==> src/rtl/morse_sequencer.sv <==
// Morse keyer: plays letters A-H on led, one UNIT_CYCLES time unit per dot.
// Define MORSE_TRAILING_GAP_EN to add a 3-unit TAIL gap before the done pulse.
module morse_sequencer #(
  parameter int UNIT_CYCLES = 25000000
) (
  input  logic       Clock,
  input  logic       Reset,
  input  logic       start,
  input  logic [2:0] letter,
  output logic       led,
  output logic       busy,
  output logic       done,
  output logic [2:0] state
);

  localparam int TW = 30;
  localparam logic [TW-1:0] UNIT_M1 = TW'(UNIT_CYCLES - 1);
  localparam logic [TW-1:0] DASH_M1 = TW'(3 * UNIT_CYCLES - 1);

  typedef enum logic [2:0] {
    IDLE = 3'd0,
    SYM  = 3'd1,
    GAP  = 3'd2,
    TAIL = 3'd3,
    DONE = 3'd4
  } state_t;

  state_t          state_q, state_d;
  logic [TW-1:0]   timer_q, timer_d;
  logic [3:0]      pat_q, pat_d;
  logic [2:0]      cnt_q, cnt_d;
  logic [3:0]      tbl_pat;
  logic [2:0]      tbl_len;

  // Timer holds remaining cycles minus one, so a load of N-1 gives N cycles.
  function automatic logic [TW-1:0] sym_time(input logic dash);
    return dash ? DASH_M1 : UNIT_M1;
  endfunction

  // Pattern is MSB-first, left-justified: 0=dot, 1=dash.
  always_comb begin
    tbl_pat = 4'b0000;
    tbl_len = 3'd1;
    case (letter)
      3'd0: begin tbl_pat = 4'b0100; tbl_len = 3'd2; end
      3'd1: begin tbl_pat = 4'b1000; tbl_len = 3'd4; end
      3'd2: begin tbl_pat = 4'b1010; tbl_len = 3'd4; end
      3'd3: begin tbl_pat = 4'b1000; tbl_len = 3'd3; end
      3'd4: begin tbl_pat = 4'b0000; tbl_len = 3'd1; end
      3'd5: begin tbl_pat = 4'b0010; tbl_len = 3'd4; end
      3'd6: begin tbl_pat = 4'b1100; tbl_len = 3'd3; end
      default: begin tbl_pat = 4'b0000; tbl_len = 3'd4; end
    endcase
  end

  always_comb begin
    state_d = state_q;
    timer_d = timer_q;
    pat_d   = pat_q;
    cnt_d   = cnt_q;
    case (state_q)
      IDLE: begin
        if (start) begin
          state_d = SYM;
          pat_d   = tbl_pat;
          cnt_d   = tbl_len;
          timer_d = sym_time(tbl_pat[3]);
        end
      end
      SYM: begin
        if (timer_q == '0) begin
          if (cnt_q > 3'd1) begin
            state_d = GAP;
            timer_d = UNIT_M1;
          end else begin
`ifdef MORSE_TRAILING_GAP_EN
            state_d = TAIL;
            timer_d = DASH_M1;
`else
            state_d = DONE;
`endif
          end
        end else begin
          timer_d = timer_q - 1'b1;
        end
      end
      GAP: begin
        if (timer_q == '0) begin
          state_d = SYM;
          pat_d   = {pat_q[2:0], 1'b0};
          cnt_d   = cnt_q - 3'd1;
          timer_d = sym_time(pat_q[2]);
        end else begin
          timer_d = timer_q - 1'b1;
        end
      end
`ifdef MORSE_TRAILING_GAP_EN
      TAIL: begin
        if (timer_q == '0) state_d = DONE;
        else               timer_d = timer_q - 1'b1;
      end
`endif
      DONE:    state_d = IDLE;
      default: state_d = IDLE;
    endcase
  end

  always_ff @(posedge Clock) begin
    if (Reset) begin
      state_q <= IDLE;
      timer_q <= '0;
      pat_q   <= '0;
      cnt_q   <= '0;
    end else begin
      state_q <= state_d;
      timer_q <= timer_d;
      pat_q   <= pat_d;
      cnt_q   <= cnt_d;
    end
  end

  assign led   = (state_q == SYM);
  assign busy  = (state_q != IDLE);
  assign done  = (state_q == DONE);
  assign state = state_q;

endmodule

==> config.mk <==
export PLATFORM = asap7
export DESIGN_NAME = morse_sequencer
export DESIGN_NICKNAME = d
export VERILOG_FILES = /design/src/rtl/morse_sequencer.sv
export SDC_FILE = /design/constraint.sdc
export NUM_CORES = 1
export LEC_CHECK = 0
export BUFFER_PORTS_ARGS = -buffer_cell BUFx4_ASAP7_75t_R
export CORE_MARGIN = 1
export CORE_UTILIZATION = 30
export CORNER = TC
export CTS_CLUSTER_SIZE = 8
export DETAILED_ROUTE_END_ITERATION = 6
export SLEW_MARGIN = 20
export SYNTH_ARGS = -nofsm -noshare
export SYNTH_HDL_FRONTEND = slang
export SYNTH_SLANG_ARGS = --single-unit
==> constraint.sdc <==
# times in ps, capacitances in fF
create_clock -name Clock -period 600 [get_ports Clock]
set_input_delay 30 -clock Clock [delete_from_list [all_inputs] [get_ports Clock]]
set_output_delay 30 -clock Clock [all_outputs]
set_load 2 [all_outputs]
# --- Yosys cells after proc, flatten, opt, wreduce, memory -nomap -nowiden ---
# Index checks and enable logic that the tools add are counted.
classes:
  add_sub_neg: 2
  magnitude_cmp: 1
  n_eq_ne: 13
  muxes: 20
  n_reduce_logical: 11
op_table:
  columns: ["operator", "n"]
  rows:
  - ["$mux 30", 4]
  - ["$pmux 30 s3", 1]
  - ["$mux 27", 2]
  - ["$logic_not 30->1", 1]
  - ["$sub 30x1->30 const B", 1]
  - ["$mux 3", 8]
  - ["$pmux 4 s5", 1]
  - ["$pmux 3 s3", 2]
  - ["$eq 3x3->1 const B", 4]
  - ["$pmux 3 s2", 2]
  - ["$eq 3x2->1 const B", 3]
  - ["$reduce_and 3->1", 3]
  - ["$eq 3x1->1 const B", 2]
  - ["$logic_not 3->1", 2]
  - ["$reduce_bool 3->1", 2]
  - ["$ne 2x2->1 const B", 2]
  - ["$reduce_or 2->1", 2]
  - ["$gt 3x1->1 const B", 1]
  - ["$ne 3x2->1 const B", 1]
  - ["$sub 3x1->3 const B", 1]
  - ["$ne 2x1->1 const B", 1]
  - ["$reduce_bool 2->1", 1]
word_totals:
  ff_bits: 39
  input_bits: 6
  out_inout_bits: 6
  elab_cells: 51

# --- Depth between registers and ports, before layout ---
# Gate-level depths: netlist of the first run.
depth:
  word_depth: 6
  mapped_depth: 10
  depth_no_buf: 6

# --- Least setup slack after synthesis of the first run ---
# No wires, ideal clock.
synth_path:
  path_kind: "reg2reg"
  from: "reg timer_q[20]"
  to: "reg cnt_q[1]"
  t_arrival_ps: 303.8
  path_slack_ps: 275.6
  path_stages_with_launch: 8
  path_buffers: 1
  period_less_slack_ps: 324.4
  path_cell_list: "DFFHQNx1 -> AND4x1 -> AND5x1 -> AO21x1 -> BUFx3 -> NAND2x1 -> OR4x1 -> OAI21x1"
synth_between:
  elab_chain_len: 3
synth_rtl:
  columns: ["element", "line_no", "source"]
  rows:
  - ["start: declaration", "29", "logic [TW-1:0] timer_q, timer_d;"]
  - ["start signal: assignment", "116", "timer_q <= timer_d;"]
  - ["$logic_not 30->1", "88", "if (timer_q == '0) begin"]
  - ["$ne 2x2->1 (no line)", null, null]
  - ["$reduce_and 3->1 (no line)", null, null]
  - ["end signal: assignment", "118", "cnt_q <= cnt_d;"]
  - ["end: declaration", "31", "logic [2:0] cnt_q, cnt_d;"]
# Every way passes these cells.
# A chain may end at the register's enable or synchronous reset.

# --- Worst setup path after layout of the first run ---
layout_path:
  from: "reg timer_q[0]"
  to: "reg cnt_q[1]"
# The elaborated chain is that of the path after synthesis.

==> qor.yml, run 1 <==
hold_path.class: "in -> reg"
fp.dieW_um: 12.8
cts.sinks: 38
grt_setup_unrepaired: "no"
drt-total-wl_um: 650
cts_tree: "built"
remaining_drc_errors: 0
fmax_mhz: 2340
finClkSkew_ps: 3.70
final_util: 0.332
post-route-period-util: 0.712
final_hold_viol_count: 0
crit_arrival_ps: 472
end_kind: "flop"
synthDistinctLibCells: 31
ys.flop_type: "DFFHQNx1"
hold_buffers: 0
via_per_inst: 7.09
status: "finished, final reports clean"
cts.repair.resized: 0
drtPass1Iterations: 3
start_util: 0.310
ios: 12
n_antenna_cell: 0
slew_violations: 0
syn_inst: 282
syn2layout_area_growth_pct: 6.93
timing_worst_setup_path_type: "reg -> reg"
clkSlewWorstSetupHoldPaths_ps: 23
detailedRoute.firstIterationViolations: 47
ys_seq_elements: 38
yosys.area_share.simple: 0.279
grt_pass1_vias: 2298
yosysWarnings: 1
clock_path_buffers: 2
layout.nets: 288
max-cap-violations: 0
vias: 2554
synthAdderAreaFrac: 0
cellPowerDensity_mw_per_mm2: 6230
grt_usage: 0.0475
ant_nets: 0
place_hpwl_um: 445
routabilityCongestion: 0.532
port_buffers: 11
fp.dieH_um: 12.8
syn_avg_cell_area_um2: 0.125
rows: 39
cp.required_ps: 645
min_period_ps: 427
layout_commonest_cell: "DFFHQNx1"
max_slew.worst_pin.slew_ps: 183
fp.dieArea_um2: 164
worstPathMaxFanout: 22
start_kind: "flop"
cts_buffers: 5
core-area_um2: 113
setup_viol: 0
max-vdd-ir-drop_uv: 1480
clock_latency_ps: 56
grt_first_pass_wirelength_um: 1040
fin_setup_tns_ps: 0
max-slew-margin-rel: 0.429
leakage_nw: 30.3
grt_max_degree: 25
fillers: 543
htree_levels: 2
synth_compound_area_frac: 0.315
cts-root-buf: "BUFx4"
synth_area_um2: 35.1
async_flop_share: 0
drive_gt1_frac: 0.298
synth_comb_area_leader: "compound AO/OA/AOI/OAI gates"
wire_per_inst_um: 1.81
grt_overflow_total: 0
post-cts-setup-buffer-count: 0
synth_fp_nets: 288
mostFrequentLayoutCells: "38 x DFFHQNx1, 28 x AO21x1, 23 x AND3x1, 23 x OA21x2, 20 x INVx1"
synthXorXnorAreaFrac: 0.0183
seq_area_frac_synth: 0.316
==> registers in the layout, summed over array words and instances, names as in the netlist <==
signal / count
cnt_q: 3
pat_q: 2
timer_q: 30
state: 3
==> synth_stat cells, types with 5 or more instances <==
cell,instances,area [µm²]
DFFHQNx1,38,11.1
AND2x2,14,1.22
INVx1,20,0.875
AOI211x1,5,0.875
AND5x1,5,0.583
OAI21x1,7,0.816
AOI21x1,19,2.22
BUFx2,12,0.875
OA21x2,23,2.35
OA211x2,13,1.52
NOR2x1,8,0.700
NAND2x1,16,1.40
AND4x1,17,1.74
AO21x1,28,2.45
OR3x1,6,0.525
AND3x1,23,2.01
OR2x2,8,0.700
==> where the power goes <==
group / switching (mW) / leakage [nW] / internal [mW] / total, mW
sequential: 0.0120 / 8.51 / 0.0891 / 0.101
clock: 0.0251 / 0.810 / 0.0189 / 0.0439
combinational: 0.0467 / 20.9 / 0.0421 / 0.0888
total: 0.0837 / 30.3 / 0.150 / 0.234
==> through the flow <==
| stage | cells | hold slack [ps] | setup slack [ps] | total power, mW | area [µm²] |
|---|---|---|---|---|---|
| final | 360 | 10.4 | 173 | 0.234 | 37.5 |
| after global routing | 360 | 9.09 | 161 | 0.242 | 37.5 |
| after CTS | 360 | 10.2 | 178 | 0.234 | 37.5 |
| after detailed placement | 353 | 55.2 | 174 | 0.193 | 36.8 |
| after global placement | 353 | 55.4 | 180 | 0.192 | 36.8 |
| after floorplan | 282 | 50.9 | 276 | 0.186 | 35.1 |
==> area by class of cell <==
type | count | area, µm² | share of cell area
Clock buffer | 6 | 0.627 | 0.0167
Inverter | 20 | 0.875 | 0.0233
Clock inverter | 1 | 0.0729 | 0.00194
Multi-Input combinational cell | 206 | 21.5 | 0.572
Timing Repair Buffer | 11 | 1.12 | 0.0299
Sequential cell | 38 | 11.1 | 0.295
Tap cell | 78 | 2.27 | 0.0606
==> logic make-up (layout without fill, tap and decap cells) <==
logic type,after synthesis,count (layout)
AND/OR/NAND/NOR,102,102
buffers and inverters,38,38
flip-flops,38,38
XOR/XNOR,4,4
AO/OA/AOI/OAI,100,100
==> per-layer routing <==
metal | share of wire | vias up | wire, µm | GRT usage
M1 | - | 1018 | - | -
M2 | 0.44 | 1408 | 287 | 0.115
M3 | 0.48 | 115 | 312 | 0.0936
M4 | 0.063 | 13 | 41 | 0.0129
M5 | 0.014 | 0 | 9 | 0.00878
M6 | 0 | 0 | 0 | 0
M7 | 0 | - | 0 | 0
==> final timing paths <==
check	startpoint	end	slack (ps)	cells after the start
min	Reset	timer_q[9]	10	2
max	timer_q[0]	cnt_q[1]	173	6
max reg2reg	timer_q[0]	cnt_q[1]	173	6
min reg2reg	timer_q[29]	timer_q[29]	55	1
==> critical path, cell delays in order, from the launching register on <==
cell,delay (ps)
DFFHQNx1,81
AND4x1,70
AND5x2,70
AO21x1,90
NAND2x1,45
OR4x1,49
OAI21x1,9
No activity file was read; power rests on OpenSTA's default activity.
==> run 2, diff against run 1 <==
Clock period 600 ps to 420 ps, I/O delays scaled along.
==> run 2 against run 1 <==
  * Critical path depth is the same
  * Largest power group unchanged
  * Final cell count grew 1.4%
  * Largest cell class unchanged
  * Global-route usage grew 0.19 points
  * Combinational power grew 46%
  * Critical path type unchanged
  * Sequential share of layout area shrank 0.42 points
  * Routed wire length grew 2.3%
  * Die area is the same
==> qor.yml, run 2 (synthesis gave the netlist of run 1 again) <==
start_kind: "flop"
ios: 12
status: "finished, final reports clean"
core-area_um2: 113
holdPathEnd: "timer_q[14]"
hold-path-cell-count: 3
max-vdd-ir-drop_uv: 1630
ant_nets: 0
sw_frac_of_total: 0.348
combPwrFrac: 0.371
clkSlewWorstSetupHoldPaths_ps: 25
wire_per_inst_um: 1.82
ff_latch_area_um2: 11.1
pwr-share-seq: 0.414
cts.repair.resized: 0
fin_setup_tns_ps: 0
largest_register_ffs: 30
setup_viol: 0
clock_path_buffers: 2
routabilityCongestion: 0.537
whs_ps: 13.6
layout_commonest_cell: "DFFHQNx1"
multi_input_area_um2: 21.5
grt_first_pass_wirelength_um: 1080
r2r-end: "timer_q[10]"
cp.required_ps: 462
largest_register: "timer_q"
cts_buffers: 5
n_antenna_cell: 0
fp.dieArea_um2: 164
remaining_drc_errors: 0
mostFrequentLayoutCells: "38 x DFFHQNx1, 28 x AO21x1, 23 x AND3x1, 23 x OA21x2, 20 x INVx1"
cellPowerDensity_mw_per_mm2: 9160
port_buffers: 11
min_from: "Reset"
start_util: 0.310
max_slew.worst_pin.slew_ps: 167
place_hpwl_um: 457
worstPathMaxFanout: 21
cts-root-buf: "BUFx4"
cts_tree: "built"
grt_max_degree: 23
via_per_inst: 7.03
post-route-period-util: 0.853
max-cap-violations: 0
max-slew-margin-rel: 0.479
final_hold_viol_count: 0
grt_usage: 0.0494
detailedRoute.firstIterationViolations: 68
finClkSkew_ps: 4.64
grt_overflow_total: 0
leakage_nw: 31.0
layout.nets: 292
fp.dieH_um: 12.8
drt-total-wl_um: 665
rows: 39
crit_start: "timer_q[20]"
grt_pass1_vias: 2367
clockPowerShare: 0.215
min_period_ps: 358
fmax_mhz: 2790
reg2reg_from: "timer_q[20]"
timing_worst_setup_path_type: "reg -> reg"
power_switching_mw: 0.122
vias: 2566
end_kind: "flop"
fp.dieW_um: 12.8
syn2layout_area_growth_pct: 8.47
drive_gt1_frac: 0.310
p_int_mw: 0.227
grt_setup_unrepaired: "no"
clock_latency_ps: 57
post-cts-setup-buffer-count: 0
htree_levels: 2
cts.sinks: 38
hold_path.class: "in -> reg"
drtPass1Iterations: 4
reg2regPathDepth: 6
fillers: 527
slew_violations: 0
crit_arrival_ps: 400
reg2reg_slack_ps: 62
-- run 2: final cells by class --
class | count | area share
repair buffers | 15 | 0.0383
flip-flops and latches | 38 | 0.291
inverters | 20 | 0.0230
well taps | 78 | 0.0597
clock buffers | 8 | 0.0237
multi-input cells | 206 | 0.564
-- run 2: timing repair --
| action | 4_1_cts | 5_1_grt |
|---|---|---|
| setup endpoints to repair | 0 | 0 |
| hold buffers | 1 | 0 |
| hold endpoints to repair | 2 | 0 |
-- run 2: worst max-delay path: stages, from the launching register on --
cell      delay (ps)
DFFHQNx1          73
AND4x1            50
AND5x1            66
AND3x4            38
NOR2x2            38
OA211x2           60
AOI211x1          15
-- run 2: how the worst max path moves through the flow --
stage / to / slack (ps) / depth (start not counted)
3_5_place_dp: timer_q[21] / 61 / 7
2_1_floorplan: cnt_q[1] / 96 / 7
5_1_grt: timer_q[21] / 52 / 7
3_3_place_gp: timer_q[21] / 64 / 7
4_1_cts: timer_q[21] / 63 / 7
6_report: timer_q[10] / 62 / 6
-- run 2: power groups by stage --
| stage | Sequential, mW | Clock, mW | Combinational (mW) |
|---|---|---|---|
| 2_1_floorplan | 0.144 | 0 | 0.122 |
| 3_3_place_gp | 0.149 | 0 | 0.128 |
| 3_5_place_dp | 0.149 | 0 | 0.129 |
| 4_1_cts | 0.144 | 0.0751 | 0.129 |
| 5_1_grt | 0.146 | 0.0783 | 0.135 |
| 6_report | 0.144 | 0.0750 | 0.130 |
-- run 2: routing by layer --
layer / up-vias / track usage / part of all wire / wire, µm
M7: - / 0 / 0 / 0
M6: 0 / 0 / 0 / 0
M5: 0 / 0.00978 / 0.015 / 10
M4: 14 / 0.0138 / 0.062 / 41
M3: 98 / 0.100 / 0.49 / 328
M2: 1427 / 0.115 / 0.43 / 285
M1: 1027 / - / - / -
-- run 2: metrics by stage --
stage	std cells	total power, mW	util	cell area, µm²	worst slack [ps]
2_1_floorplan	282	0.266	-	35.1	95.6
3_3_place_gp	356	0.277	0.328	37.1	63.7
3_5_place_dp	356	0.278	0.328	37.1	61.0
4_1_cts	365	0.349	0.337	38.1	62.5
5_1_grt	365	0.359	0.337	38.1	52.5
6_report	365	0.349	0.337	38.1	61.8
